--- config.mk ---
export PLATFORM = ihp-sg13g2
export DESIGN_NAME = pc_sequencer
export DESIGN_NICKNAME = d
export VERILOG_FILES = /design/src/rtl/pc_seq_pkg.sv /design/src/rtl/pc_next_sel.sv /design/src/rtl/pc_sequencer.sv
export SDC_FILE = /design/constraint.sdc
export NUM_CORES = 1
export LEC_CHECK = 0
export ABC_AREA = 0
export BUFFER_PORTS_ARGS = -buffer_cell sg13g2_buf_2
export CORE_MARGIN = 20
export CORE_UTILIZATION = 30
export DETAILED_ROUTE_END_ITERATION = 8
export PLACE_DENSITY = 0.57
export SETUP_SLACK_MARGIN = 0.2
export SYNTH_ARGS = -nofsm -noshare
export SYNTH_HDL_FRONTEND = slang
export SYNTH_HIERARCHICAL = 1
export SYNTH_SLANG_ARGS = --single-unit
--- constraint.sdc ---
create_clock -name CLK -period 2.7 [get_ports CLK]
set_input_delay 0.135 -clock CLK [delete_from_list [all_inputs] [get_ports CLK]]
set_output_delay 0.135 -clock CLK [all_outputs]
set_load 0.005 [all_outputs]
--- src/rtl/pc_seq_pkg.sv ---
// Shared types and defaults for the program-counter sequencer.
// Holds the sequencer state encoding, the next-PC select encoding and
// the default widths / start address used by pc_sequencer and pc_next_sel.
package pc_seq_pkg;

  localparam int          PC_W_DEF       = 8;
  localparam int          INSTR_W_DEF    = 9;
  localparam logic [7:0]  START_ADDR_DEF = 8'h00;

  typedef enum logic [2:0] {
    ST_IDLE   = 3'd0,
    ST_FETCH  = 3'd1,
    ST_ISSUE  = 3'd2,
    ST_EXEC   = 3'd3,
    ST_HALTED = 3'd4
  } seq_state_e;

  typedef enum logic [1:0] {
    PC_SEL_HOLD   = 2'd0,
    PC_SEL_INC    = 2'd1,
    PC_SEL_BRANCH = 2'd2,
    PC_SEL_START  = 2'd3
  } pc_sel_e;

endpackage

--- src/rtl/pc_next_sel.sv ---
// Combinational next-PC mux: hold, increment (wraps modulo 2^PC_W),
// branch target as-is, or the start address.
// Ports: sel_i (pc_sel_e), pc_curr_i, pc_new_i -> pc_next_o.
module pc_next_sel
  import pc_seq_pkg::*;
#(
  parameter int              PC_W       = PC_W_DEF,
  parameter logic [PC_W-1:0] START_ADDR = PC_W'(START_ADDR_DEF)
) (
  input  pc_sel_e         sel_i,
  input  logic [PC_W-1:0] pc_curr_i,
  input  logic [PC_W-1:0] pc_new_i,
  output logic [PC_W-1:0] pc_next_o
);

  always_comb begin
    pc_next_o = pc_curr_i;
    case (sel_i)
      PC_SEL_HOLD:   pc_next_o = pc_curr_i;
      // Plain unsigned add; carry out is dropped so 'hFF wraps to 'h00.
      PC_SEL_INC:    pc_next_o = pc_curr_i + PC_W'(1);
      PC_SEL_BRANCH: pc_next_o = pc_new_i;
      PC_SEL_START:  pc_next_o = START_ADDR;
      default:       pc_next_o = pc_curr_i;
    endcase
  end

endmodule

--- src/rtl/pc_sequencer.sv ---
// Program-counter sequencer: fetch -> issue -> retire per instruction,
// with req/ack to instruction memory and a done strobe from execute.
// Ports: CLK/RST_n, Start, PC_Curr/PC_New (branch adder), Fetch_Req/
// Fetch_Ack/Instr_In (imem), Instr_Out/Instr_Valid, Exec_Done/
// Branch_Taken/Halt_In (execute), Done (halted level).
module pc_sequencer
  import pc_seq_pkg::*;
#(
  parameter int              PC_W       = PC_W_DEF,
  parameter int              INSTR_W    = INSTR_W_DEF,
  parameter logic [PC_W-1:0] START_ADDR = PC_W'(START_ADDR_DEF)
) (
  input  logic               CLK,
  input  logic               RST_n,
  input  logic               Start,
  output logic [PC_W-1:0]    PC_Curr,
  input  logic [PC_W-1:0]    PC_New,
  output logic               Fetch_Req,
  input  logic               Fetch_Ack,
  input  logic [INSTR_W-1:0] Instr_In,
  output logic [INSTR_W-1:0] Instr_Out,
  output logic               Instr_Valid,
  input  logic               Exec_Done,
  input  logic               Branch_Taken,
  input  logic               Halt_In,
  output logic               Done
);

  seq_state_e         state_q, state_d;
  logic [PC_W-1:0]    pc_q, pc_d;
  logic [INSTR_W-1:0] instr_q, instr_d;
  pc_sel_e            pc_sel;
  logic               instr_load;

  pc_next_sel #(
    .PC_W       (PC_W),
    .START_ADDR (START_ADDR)
  ) u_pc_next_sel (
    .sel_i     (pc_sel),
    .pc_curr_i (pc_q),
    .pc_new_i  (PC_New),
    .pc_next_o (pc_d)
  );

  always_comb begin
    state_d    = state_q;
    pc_sel     = PC_SEL_HOLD;
    instr_load = 1'b0;
    case (state_q)
      ST_IDLE, ST_HALTED: begin
        if (Start) begin
          pc_sel  = PC_SEL_START;
          state_d = ST_FETCH;
        end
      end
      ST_FETCH: begin
        // PC is held while waiting, so the fetch address stays stable.
        if (Fetch_Ack) begin
          instr_load = 1'b1;
          state_d    = ST_ISSUE;
        end
      end
      ST_ISSUE: state_d = ST_EXEC;
      ST_EXEC: begin
        // Halt wins over branch; a halted PC keeps the retiring address.
        if (Exec_Done) begin
          if (Halt_In) begin
            state_d = ST_HALTED;
          end else begin
            pc_sel  = Branch_Taken ? PC_SEL_BRANCH : PC_SEL_INC;
            state_d = ST_FETCH;
          end
        end
      end
      default: state_d = ST_IDLE;
    endcase
  end

  assign instr_d = instr_load ? Instr_In : instr_q;

  always_ff @(posedge CLK or negedge RST_n) begin
    if (!RST_n) begin
      state_q <= ST_IDLE;
      pc_q    <= START_ADDR;
      instr_q <= '0;
    end else begin
      state_q <= state_d;
      pc_q    <= pc_d;
      instr_q <= instr_d;
    end
  end

  // Strobes are pure state decodes: no input reaches an output combinationally.
  assign PC_Curr     = pc_q;
  assign Instr_Out   = instr_q;
  assign Fetch_Req   = (state_q == ST_FETCH);
  assign Instr_Valid = (state_q == ST_ISSUE);
  assign Done        = (state_q == ST_HALTED);

endmodule

==> impl_results.md, run 1 <==
- Crit Path Category: register to register
- Most numerous cell in the Yosys netlist: dfrbpq_1
- Layout cell share with drive strength beyond 1: 0.301
- Post-route ant nets: 0
- Die width: 121 µm
- Sequential share of power: 0.527
- Iter 0 DRT Violations: 76
- Diodes inserted: 0
- Pwr Density: approximately 500 nW/µm²
- Drt total wl: 4.47 mm
- Final std cells w/o fill: 163
- Sequential share of the synthesized area: 0.498
- Port buffer count: 43
- Wire length on Metal3: 1.82 mm
- Largest delay contributor family on the critical path: simple AND/OR/NAND/NOR gates
- Largest fanout on the critical path: 8
- Vias in the first global route: between 1000 and 1500
- Site row count: 20
- Library cells used by synthesis: 25
- RSZ-0062 raised after global routing: false
- Synth cell count leaders: dfrbpq_1, mux2_1, o21ai_1
- NetSw: 0.000337 W
- Post-layout min period: roughly 1.5 ns
- CTS Buffer Depth: 2
- WP buf/inv: 1
- Max-fanout violation count: 0
- Fmax: 0.674 GHz
- Data arrival time of the critical path: between 1.5 and 2 ns
- Worst Skew: 0.00436 ns
- Routed length per instance: 27.4 µm
- Max Cap Violations: 0
- Most used cell, CP: nand2b_1
- IO Count: between 40 and 50
- Synth Area per Inst: 17.6 µm²
- Slew margin rel.: 0.861
- Max Slew Vio Count: 0
- Crit-path slowest cell: o21ai_1
- Synth Warn #: 4
- Top_reg_cell synth: dfrbpq_1
- Final Wtd Congestion: roughly 0.51
- Gr ovfl total: 0
- Metal2 WL: about 2.6 mm
- CTS tree: built
- P_leak: between 200 and 250 nW
- Reg2reg end: PC_Curr[6]
- Area growth from synthesis to layout: 23.6%
- Dominant cell type by area after synthesis: dfrbpq_1
- Syn_nets: 136
- Detailed-route vias per instance: 5.96
- Tightest Hold Check Type: input pin to register
- Metal4 layer wire length in the routed design: around 26 µm
- Pre-antenna DRT Iters: 4
- Worst R2R Start: state_q[2]
- DIE AREA: 14600 µm²
- Vias: 971
- Synth Cell Area: 1970 µm²
- Cells after Synth: 112
- WHS: between 0.1 and 0.15 ns
- Worst setup SP type: register
- Postcts setup bufs: 0
- Final setup TNS: 0 ns
- Clk root buf: buf_4
- Top cells by area, synth: dfrbpq_1, mux2_1, o21ai_1
- CP max stage delay: roughly 0.31 ns
- Cell breakdown of the critical path: nand2b_1 -> or2_1 -> o21ai_1 -> buf_1 -> nand2b_1 -> a21oi_1 -> or3_1
- Worst Setup EP: PC_Curr[6]
- CTS resizes: 0
- HPWL Detailed: about 3.6 mm
- Tot GR Track Use: 0.0452
- H-tree depth: 2
- Clock latency on the worst-skew pair: 0.19 ns
- Comb power frac: 0.362
- Slew @ Worst Pin: about 0.35 ns
- Worst setup startpoint: state_q[2]
- Worst-path clk slew: 0.04 ns
- Final Hold Fails: 0
- CTS sink cnt: 20
- Initial core utilization: 0.323
- Share of total power in the clock network: 0.111
- Fillers: 408
- Period Utilization, post-route: 0.550
- Maximum vdd drop: around 0.0022 V
- Core ar.: 6100 µm²
- # nets final: roughly 190
- CTS Hold Bufs: 0
- Reg2reg path depth: 7
- Placed Instances: 158
- Req. time, crit path: 2.78 ns
- Pin count of the biggest net entering global routing: 9
- Worst setup EP type: register
- Number of register bits inferred by synthesis: 20
- Critical path depth: 7
- First-pass GRT wire length: 7.02 mm
- Initial antenna violation count: 0
- Count of final setup violators: 0
- FF-to-FF setup slack: between 1 and 1.5 ns
- Switch share: 0.277
- Yosys top cell area share: 0.498
- Int Pwr: 0.000880 W
- Tapcell Cnt: 0
- CTS Buf Count: 5
- Status: completed
- # DRC: 0
- Die Ht: 121 µm
-- layout by cell type (no fill, tap or decap), types with 2 or more instances in the layout --
master     n
a21oi_1    4
a22oi_1    3
and2_1     4
and3_1     3
buf_1      7
buf_2     43
buf_4      5
dfrbpq_1  20
inv_1      3
mux2_1    12
nand2_1    8
nand2b_1   7
nand3_1    5
nand3b_1   3
nand4_1    2
nor2_1     4
nor2b_1    7
nor4_1     3
o21ai_1   11
or2_1      2
or3_1      2
or4_1      2
-- power by group through the flow --
stage | clock network (W) | logic (W) | registers [W]
after CTS | 0.000138 | 0.000448 | 0.000643
after detailed placement | 0 | 0.000443 | 0.000648
after floorplan | 0 | 0.000285 | 0.000636
after global routing | 0.000153 | 0.000492 | 0.000656
final | 0.000135 | 0.000441 | 0.000642
after global placement | 0 | 0.000436 | 0.000643
-- through the flow --
stage	total power [W]	instance area (µm²)	util	worst slack, ns
after floorplan	0.000921	1970	-	1.58
after global placement	0.00108	2360	0.387	1.29
after detailed placement	0.00109	2360	0.387	1.21
after CTS	0.00123	2430	0.399	1.20
after global routing	0.00130	2430	0.399	1.10
final	0.00122	2430	0.399	1.22
-- final cells by class --
type	instances	area [µm²]	area share
repair buffers	50	441	0.181
flip-flops and latches	20	980	0.403
clock buffers	5	72.6	0.0298
inverters	3	16.3	0.00671
multi-input cells	85	924	0.380
-- logic make-up (layout without fill, tap and decap cells) --
family	after synthesis	in the layout	share of synthesized area
mux	12	12	0.111
flops	20	20	0.498
buf+inv	7	58	0.0332
compound gates	19	19	0.0921
xor+xnor	1	1	0.00737
simple gates	53	53	0.259
-- state kept, by name (all words and copies together) (netlist names) --
| name | cells |
|---|---|
| Instr_Out | 9 |
| PC_Curr | 8 |
| state_q | 3 |
-- metal layers --
| layer | global-route usage | up-vias | part of all wire |
|---|---|---|---|
| Metal5 | 0 | - | 0 |
| Metal4 | 0 | 0 | 0.0058 |
| Metal1 | - | 517 | - |
| Metal2 | 0.122 | 444 | 0.59 |
| Metal3 | 0.0660 | 10 | 0.41 |
-- tightest hold or removal path: cells and delay by family --
kind,cells,cell delay [ns]
and+or+nand+nor,1,0.04
AOI/OAI and AO/OA,1,0.05
buffers and inverters,1,0.06
-- how the worst min path moves through the flow --
stage / startpoint / to / slack, ns / depth (start not counted)
6_report: PC_New[0] / PC_Curr[0] / 0.13 / 3
5_1_grt: PC_New[0] / PC_Curr[0] / 0.12 / 3
4_1_cts: PC_New[0] / PC_Curr[0] / 0.13 / 3
3_5_place_dp: Instr_Out[2] / Instr_Out[2] / 0.31 / 1
3_3_place_gp: state_q[2] / state_q[1] / 0.29 / 1
2_1_floorplan: RST_n / Instr_Out[0] / 0.23 / 0
(Power assumes the default switching activity.)
==> run 2: changes to the inputs <==
--- a/config.mk
+++ b/config.mk
@@ -5,12 +5,12 @@
 export SDC_FILE = /design/constraint.sdc
 export NUM_CORES = 1
 export LEC_CHECK = 0
-export ABC_AREA = 0
+export ABC_AREA = 1
 export BUFFER_PORTS_ARGS = -buffer_cell sg13g2_buf_2
 export CORE_MARGIN = 20
 export CORE_UTILIZATION = 30
 export DETAILED_ROUTE_END_ITERATION = 8
-export PLACE_DENSITY = 0.57
+export PLACE_DENSITY = 0.58
 export SETUP_SLACK_MARGIN = 0.2
 export SYNTH_ARGS = -nofsm -noshare
 export SYNTH_HDL_FRONTEND = slang
==> constraint.sdc (replaced) <==
create_clock -name CLK -period 1.45 [get_ports CLK]
set_input_delay 0.0725 -clock CLK [delete_from_list [all_inputs] [get_ports CLK]]
set_output_delay 0.0725 -clock CLK [all_outputs]
set_load 0.005 [all_outputs]
==> impl_results.md, run 2 <==
- Iter 0 DRT Violations: 45 (was 76)
- Tapcell Cnt: 0 (unchanged)
- FF-to-FF setup slack: 0.28 ns (was 1.22 ns)
- Final Core Density: 0.405 (was 0.399)
- Worst setup startpoint: state_q[1] (was state_q[2])
- Number of register bits inferred by synthesis: 20 (unchanged)
- Die Ht: 120 µm (was 121 µm)
- Multi-input logic area: 858 µm² (was 924 µm²)
- # DRC: 0 (unchanged)
- Top_reg_cell synth: dfrbpq_1 (unchanged)
- Max FFs per register: 9 (unchanged)
- Syn_nets: 147 (was 136)
- DIE AREA: 14400 µm² (was 14600 µm²)
- Slew margin rel.: 0.896 (was 0.861)
- Pre-antenna DRT Iters: 4 (unchanged)
- Worst Skew: 0.00812 ns (was 0.00436 ns)
- Gr ovfl total: 0 (unchanged)
- Data arrival time of the critical path: 1.25 ns (was 1.56 ns)
- Initial core utilization: 0.320 (was 0.323)
- Worst setup SP type: register (unchanged)
- Post-route ant nets: 0 (unchanged)
- Worst Setup EP: PC_Curr[7] (was PC_Curr[6])
- Cells after Synth: 123 (was 112)
- CTS tree: built (unchanged)
- Most frequent cells in the layout: buf_2, nand2_1, dfrbpq_1 (was buf_2, dfrbpq_1, mux2_1)
- Final setup TNS: 0 ns (unchanged)
- Max Cap Violations: 0 (unchanged)
- Diodes inserted: 0 (unchanged)
- Wire length on Metal3: 1.90 mm (was 1.82 mm)
- Drt total wl: 4.19 mm (was 4.47 mm)
- Yosys top cell area share: 0.508 (was 0.498)
- RSZ-0062 raised after global routing: true (was false)
- Worst setup EP type: register (unchanged)
- HPWL Detailed: 3.45 mm (was 3.58 mm)
- Tightest Hold Check Type: input pin to register (unchanged)
- Top cells by area, synth: dfrbpq_1, nand2_1, mux2_1 (was dfrbpq_1, mux2_1, o21ai_1)
- Metal2 WL: 2.25 mm (was 2.63 mm)
- Worst R2R Start: state_q[1] (was state_q[2])
- Final Hold Fails: 0 (unchanged)
- Total chip power: 0.00230 W (was 0.00122 W)
- Largest fanout on the critical path: 8 (unchanged)
- Core ar.: 6020 µm² (was 6100 µm²)
- Area growth from synthesis to layout: 26.6% (was 23.6%)
- Port buffer count: 43 (unchanged)
- Synth Cell Area: 1930 µm² (was 1970 µm²)
- # nets final: 203 (was 189)
- Metal4 layer wire length in the routed design: 42 µm (was 26 µm)
- Worst-path clk slew: 0.05 ns (was 0.04 ns)
- Library cells used by synthesis: 18 (was 25)
- Final Wtd Congestion: 0.509 (was 0.510)
- Max-fanout violation count: 0 (unchanged)
- Register area: 983 µm² (was 980 µm²)
- IO Count: 44 (unchanged)
- Routed length per instance: 23.7 µm (was 27.4 µm)
- Fmax: 0.856 GHz (was 0.674 GHz)
- Max Slew Vio Count: 0 (unchanged)
- Period Utilization, post-route: 0.806 (was 0.550)
- Commonest non-fill, non-tap cell in the layout: buf_2 (unchanged)
- Site row count: 20 (unchanged)
- Fillers: 404 (was 408)
- Reg2reg end: PC_Curr[7] (was PC_Curr[6])
- Synth Warn #: 4 (unchanged)
- First-pass GRT wire length: 6.24 mm (was 7.02 mm)
- CTS sink cnt: 20 (unchanged)
- CTS Buffer Depth: 2 (unchanged)
- Tot GR Track Use: 0.0406 (was 0.0452)
- Vias: 967 (was 971)
- CTS Hold Bufs: 0 (unchanged)
- Pwr Density: 941 nW/µm² (was 500 nW/µm²)
- Sequential share of the synthesized area: 0.508 (was 0.498)
- Most numerous cell in the Yosys netlist: nand2_1 (was dfrbpq_1)
- CTS Buf Count: 5 (unchanged)
- Reg2reg path depth: 8 (was 7)
- Clk root buf: buf_4 (unchanged)
- Synth cell count leaders: nand2_1, dfrbpq_1, nand3_1 (was dfrbpq_1, mux2_1, o21ai_1)
- Vias in the first global route: 989 (was 1078)
- Pin count of the biggest net entering global routing: 9 (unchanged)
- Synth Area per Inst: 15.7 µm² (was 17.6 µm²)
- Post-layout min period: 1.17 ns (was 1.48 ns)
- Initial antenna violation count: 0 (unchanged)
- Status: completed (unchanged)
- H-tree depth: 2 (unchanged)
- Layout cell share with drive strength beyond 1: 0.362 (was 0.301)
- Clock latency on the worst-skew pair: 0.19 ns (about the same)
- Count of final setup violators: 0 (unchanged)
- Die width: 120 µm (was 121 µm)
- WHS: 0.0461 ns (was 0.134 ns)
- P_leak: 232 nW (was 238 nW)
- Detailed-route vias per instance: 5.46 (was 5.96)
- Dominant cell type by area after synthesis: dfrbpq_1 (unchanged)
- Req. time, crit path: 1.53 ns (was 2.78 ns)
- Maximum vdd drop: 0.00424 V (was 0.00217 V)
- Slew @ Worst Pin: 0.261 ns (was 0.348 ns)
- Crit Path Category: register to register (unchanged)
run 2: cell type report:
cell class | count | area share
repair buffers | 50 | 0.182
multi-input cells | 88 | 0.351
inverters | 14 | 0.0342
clock buffers | 5 | 0.0297
flip-flops and latches | 20 | 0.403
run 2: critical path, cell delays in order (launching register included):
cell	delay, ns
dfrbpq_1	0.24
nor2_1	0.14
inv_1	0.08
o21ai_1	0.15
inv_1	0.09
nor2_2	0.17
nand2_1	0.08
nor2b_1	0.09
nand2_2	0.03
run 2: kinds of logic after synthesis:
| kind of cell | synth area share |
|---|---|
| flops | 0.508 |
| simple gates | 0.307 |
| mux | 0.0847 |
| compound gates | 0.0460 |
| buf+inv | 0.0546 |
run 2: worst min-delay path by stage:
stage	slack, ns	start	cells after the start	to
CTS	0.05	PC_New[6]	3	PC_Curr[6]
global route	0.05	PC_New[6]	3	PC_Curr[6]
finish	0.05	PC_New[6]	3	PC_Curr[6]
global placement	0.25	PC_New[6]	3	PC_Curr[6]
detailed placement	0.25	PC_New[6]	3	PC_Curr[6]
floorplan	0.17	RST_n	0	Instr_Out[0]
run 2: timing repair:
action / CTS / global route
gates resized for setup: 2 / 6
setup buffers: 1 / 2
setup endpoints to repair: 8 / 8
pin swaps: 0 / 4
run 2: where the power goes:
part | switching (W) | internal, W
Sequential | 0.000137 | 0.00112
Combinational | 0.000374 | 0.000417
Clock | 0.000124 | 0.000127
Total | 0.000635 | 0.00166
run 2: stage by stage:
step	setup WS, ns	std cells	instance area (µm²)
after floorplan	0.236	123	1930
after global placement	0.205	169	2320
after detailed placement	0.157	169	2320
after CTS	0.202	175	2410
after global routing	0.190	177	2440
final	0.282	177	2440
run 2: routing by layer:
layer | global-route usage | share of wire | up-vias
Metal5 | 0 | 0 | -
Metal4 | 0 | 0.010 | 0
Metal3 | 0.0648 | 0.45 | 10
Metal2 | 0.102 | 0.54 | 431
Metal1 | - | - | 526
==> run 3: changes to the inputs <==
--- a/config.mk
+++ b/config.mk
@@ -5,12 +5,12 @@
 export SDC_FILE = /design/constraint.sdc
 export NUM_CORES = 1
 export LEC_CHECK = 0
-export ABC_AREA = 1
+export ABC_AREA = 0
 export BUFFER_PORTS_ARGS = -buffer_cell sg13g2_buf_2
 export CORE_MARGIN = 20
 export CORE_UTILIZATION = 30
 export DETAILED_ROUTE_END_ITERATION = 8
-export PLACE_DENSITY = 0.58
+export PLACE_DENSITY = 0.57
 export SETUP_SLACK_MARGIN = 0.2
 export SYNTH_ARGS = -nofsm -noshare
 export SYNTH_HDL_FRONTEND = slang
==> constraint.sdc (replaced) <==
create_clock -name CLK -period 1.18 [get_ports CLK]
set_input_delay 0.059 -clock CLK [delete_from_list [all_inputs] [get_ports CLK]]
set_output_delay 0.059 -clock CLK [all_outputs]
set_load 0.005 [all_outputs]
==> impl_results.md, run 3 (same netlist as run 1, synthesis figures left out) <==
- Post-route ant nets: 0 (unchanged)
- Maximum vdd drop: 0.00980 V (was 0.00424 V)
- Final Wtd Congestion: 0.514 (was 0.509)
- CTS Buffer Depth: 2 (unchanged)
- Most used cell, CP: o21ai_1 (was inv_1)
- Slew margin rel.: 0.890 (was 0.896)
- Site row count: 20 (unchanged)
- Crit Path Category: register to register (unchanged)
- Detailed-route vias per instance: 5.51 (was 5.46)
- Clk root buf: buf_4 (unchanged)
- P_leak: 224 nW (was 232 nW)
- Pwr Density: 1130 nW/µm² (was 941 nW/µm²)
- Req. time, crit path: 1.25 ns (was 1.53 ns)
- Period Utilization, post-route: 0.957 (was 0.806)
- DIE AREA: 14600 µm² (was 14400 µm²)
- # DRC: 0 (unchanged)
- Cell breakdown of the critical path: nand2b_1 -> or2_1 -> o21ai_1 -> buf_8 -> buf_16 -> mux2_1 -> nand2_1 -> o21ai_1 (was nor2_1 -> inv_1 -> o21ai_1 -> inv_1 -> nor2_2 -> nand2_1 -> nor2b_1 -> nand2_2)
- Hold path depth: 3 (unchanged)
- Initial antenna violation count: 0 (unchanged)
- Tightest Hold Check Type: input pin to register (unchanged)
- Max Slew Vio Count: 0 (unchanged)
- Reg2reg path depth: 8 (unchanged)
- Max layer used: Metal4 (unchanged)
- Crit-path slowest cell: dfrbpq_2 (was dfrbpq_1)
- Worst setup EP type: register (unchanged)
- Pin count of the biggest net entering global routing: 9 (unchanged)
- Wire length on Metal3: 1.77 mm (was 1.90 mm)
- Max FFs per register: 9 (unchanged)
- Layout cell share with drive strength beyond 1: 0.358 (was 0.362)
- Metal4 layer wire length in the routed design: 56 µm (was 42 µm)
- First-pass GRT wire length: 7.37 mm (was 6.24 mm)
- CTS Hold Bufs: 0 (unchanged)
- CP max stage delay: 0.19 ns (was 0.24 ns)
- Placed Instances: 166 (was 169)
- Diodes inserted: 0 (unchanged)
- Count of final setup violators: 0 (unchanged)
- CTS sink cnt: 20 (unchanged)
- Final std cells w/o fill: 190 (was 177)
- Total chip power: 0.00315 W (was 0.00230 W)
- Die Ht: 121 µm (was 120 µm)
- Status: completed (unchanged)
- Max Cap Violations: 0 (unchanged)
- HPWL Detailed: 3.52 mm (was 3.45 mm)
- Die width: 121 µm (was 120 µm)
- Final Core Density: 0.457 (was 0.405)
- Commonest non-fill, non-tap cell in the layout: buf_2 (unchanged)
- Clock latency on the worst-skew pair: 0.18 ns (was 0.19 ns)
- Tot GR Track Use: 0.0472 (was 0.0406)
- IO Count: 44 (unchanged)
- Pre-antenna DRT Iters: 4 (unchanged)
- # nets final: 214 (was 203)
- Vias: 1046 (was 967)
- RSZ-0062 raised after global routing: true (unchanged)
- Fmax: 0.886 GHz (was 0.856 GHz)
- H-tree depth: 2 (unchanged)
- Data arrival time of the critical path: 1.20 ns (was 1.25 ns)
- Metal2 WL: 3.05 mm (was 2.25 mm)
- CTS Buf Count: 5 (unchanged)
- Core ar.: 6100 µm² (was 6020 µm²)
- Gr ovfl total: 0 (unchanged)
- Worst-path clk slew: 0.04 ns (was 0.05 ns)
- Initial core utilization: 0.323 (was 0.320)
- Worst Skew: 0.00262 ns (was 0.00812 ns)
- WHS: 0.0406 ns (was 0.0461 ns)
- Final Hold Fails: 0 (unchanged)
- Iter 0 DRT Violations: 97 (was 45)
- Slew @ Worst Pin: 0.276 ns (was 0.261 ns)
- Routed length per instance: 25.6 µm (was 23.7 µm)
- Post-layout min period: 1.13 ns (was 1.17 ns)
- Max-fanout violation count: 0 (unchanged)
- Most frequent cells in the layout: buf_2, buf_1, dfrbpq_1 (was buf_2, nand2_1, dfrbpq_1)
- Worst setup SP type: register (unchanged)
- Tapcell Cnt: 0 (unchanged)
- Largest fanout on the critical path: 7 (was 8)
- Vias in the first global route: 1134 (was 989)
- Area growth from synthesis to layout: 41.7% (was 26.6%)
- Drt total wl: 4.87 mm (was 4.19 mm)
- Port buffer count: 43 (unchanged)
- CTS tree: built (unchanged)
[run 3: cell types whose count changed in the layout (fill, tap and decap cells not counted), moves of 4 or more]
cell     previous run  this run
buf_1               5        26
nand2_1            24         6
nand3_1            16         5
inv_1              12         2
o21ai_1             2        11
nor2_1              8         3
and2_1              0         4
buf_8               0         4
[run 3: final timing paths]
check / from / to / slack (ns)
worst max-delay path: state_q[2] / PC_Curr[2] / 0.05
worst min-delay path: PC_New[0] / PC_Curr[0] / 0.04
max in group asynchronous: RST_n / PC_Curr[5] / 0.76
worst max register to register: state_q[2] / PC_Curr[2] / 0.05
min in group asynchronous: RST_n / state_q[2] / 0.10
worst min register to register: Instr_Out[6] / Instr_Out[6] / 0.32
[run 3: critical path: cells and delay by family, from the launching register on]
kind                   cells  cell delay, ns
muxes                      1            0.15
and+or+nand+nor            3            0.27
AOI/OAI and AO/OA          2            0.20
DFF                        1            0.19
buffers and inverters      2            0.21
[run 3: where the power goes]
part           total [W]  switching (W)  internal (W)
combinational    0.00135       0.000572      0.000782
clock           0.000335       0.000160      0.000175
sequential       0.00146       0.000146       0.00131
[run 3: layout make-up]
| cell class | count | area [µm²] |
|---|---|---|
| clock buffer | 7 | 87.1 |
| timing repair buffer | 75 | 737 |
| sequential | 20 | 985 |
| multi-input combinational | 85 | 962 |
| fill | 377 | 3310 |
| inverter | 3 | 18.1 |
[run 3: repair_timing]
item	in CTS	in global routing
pin swaps	5	7
setup buffers	12	5
gates resized for setup	5	11
setup endpoints to repair	16	18
[run 3: per-stage QoR]
step | worst slack (ns) | setup TNS [ns] | cell area [µm²]
6_report | 0.0511 | 0 | 2790
5_1_grt | -0.00870 | -0.0219 | 2790
4_1_cts | 0.0651 | 0 | 2700
3_5_place_dp | 0.0553 | 0 | 2480
3_3_place_gp | 0.0739 | 0 | 2480
2_1_floorplan | 0.0957 | 0 | 1980
[run 3: routing by layer]
layer / GRT usage / vias to the layer above
Metal3: 0.0655 / 18
Metal1: - / 571
Metal4: 0 / 0
Metal2: 0.132 / 457
Metal5: 0 / -
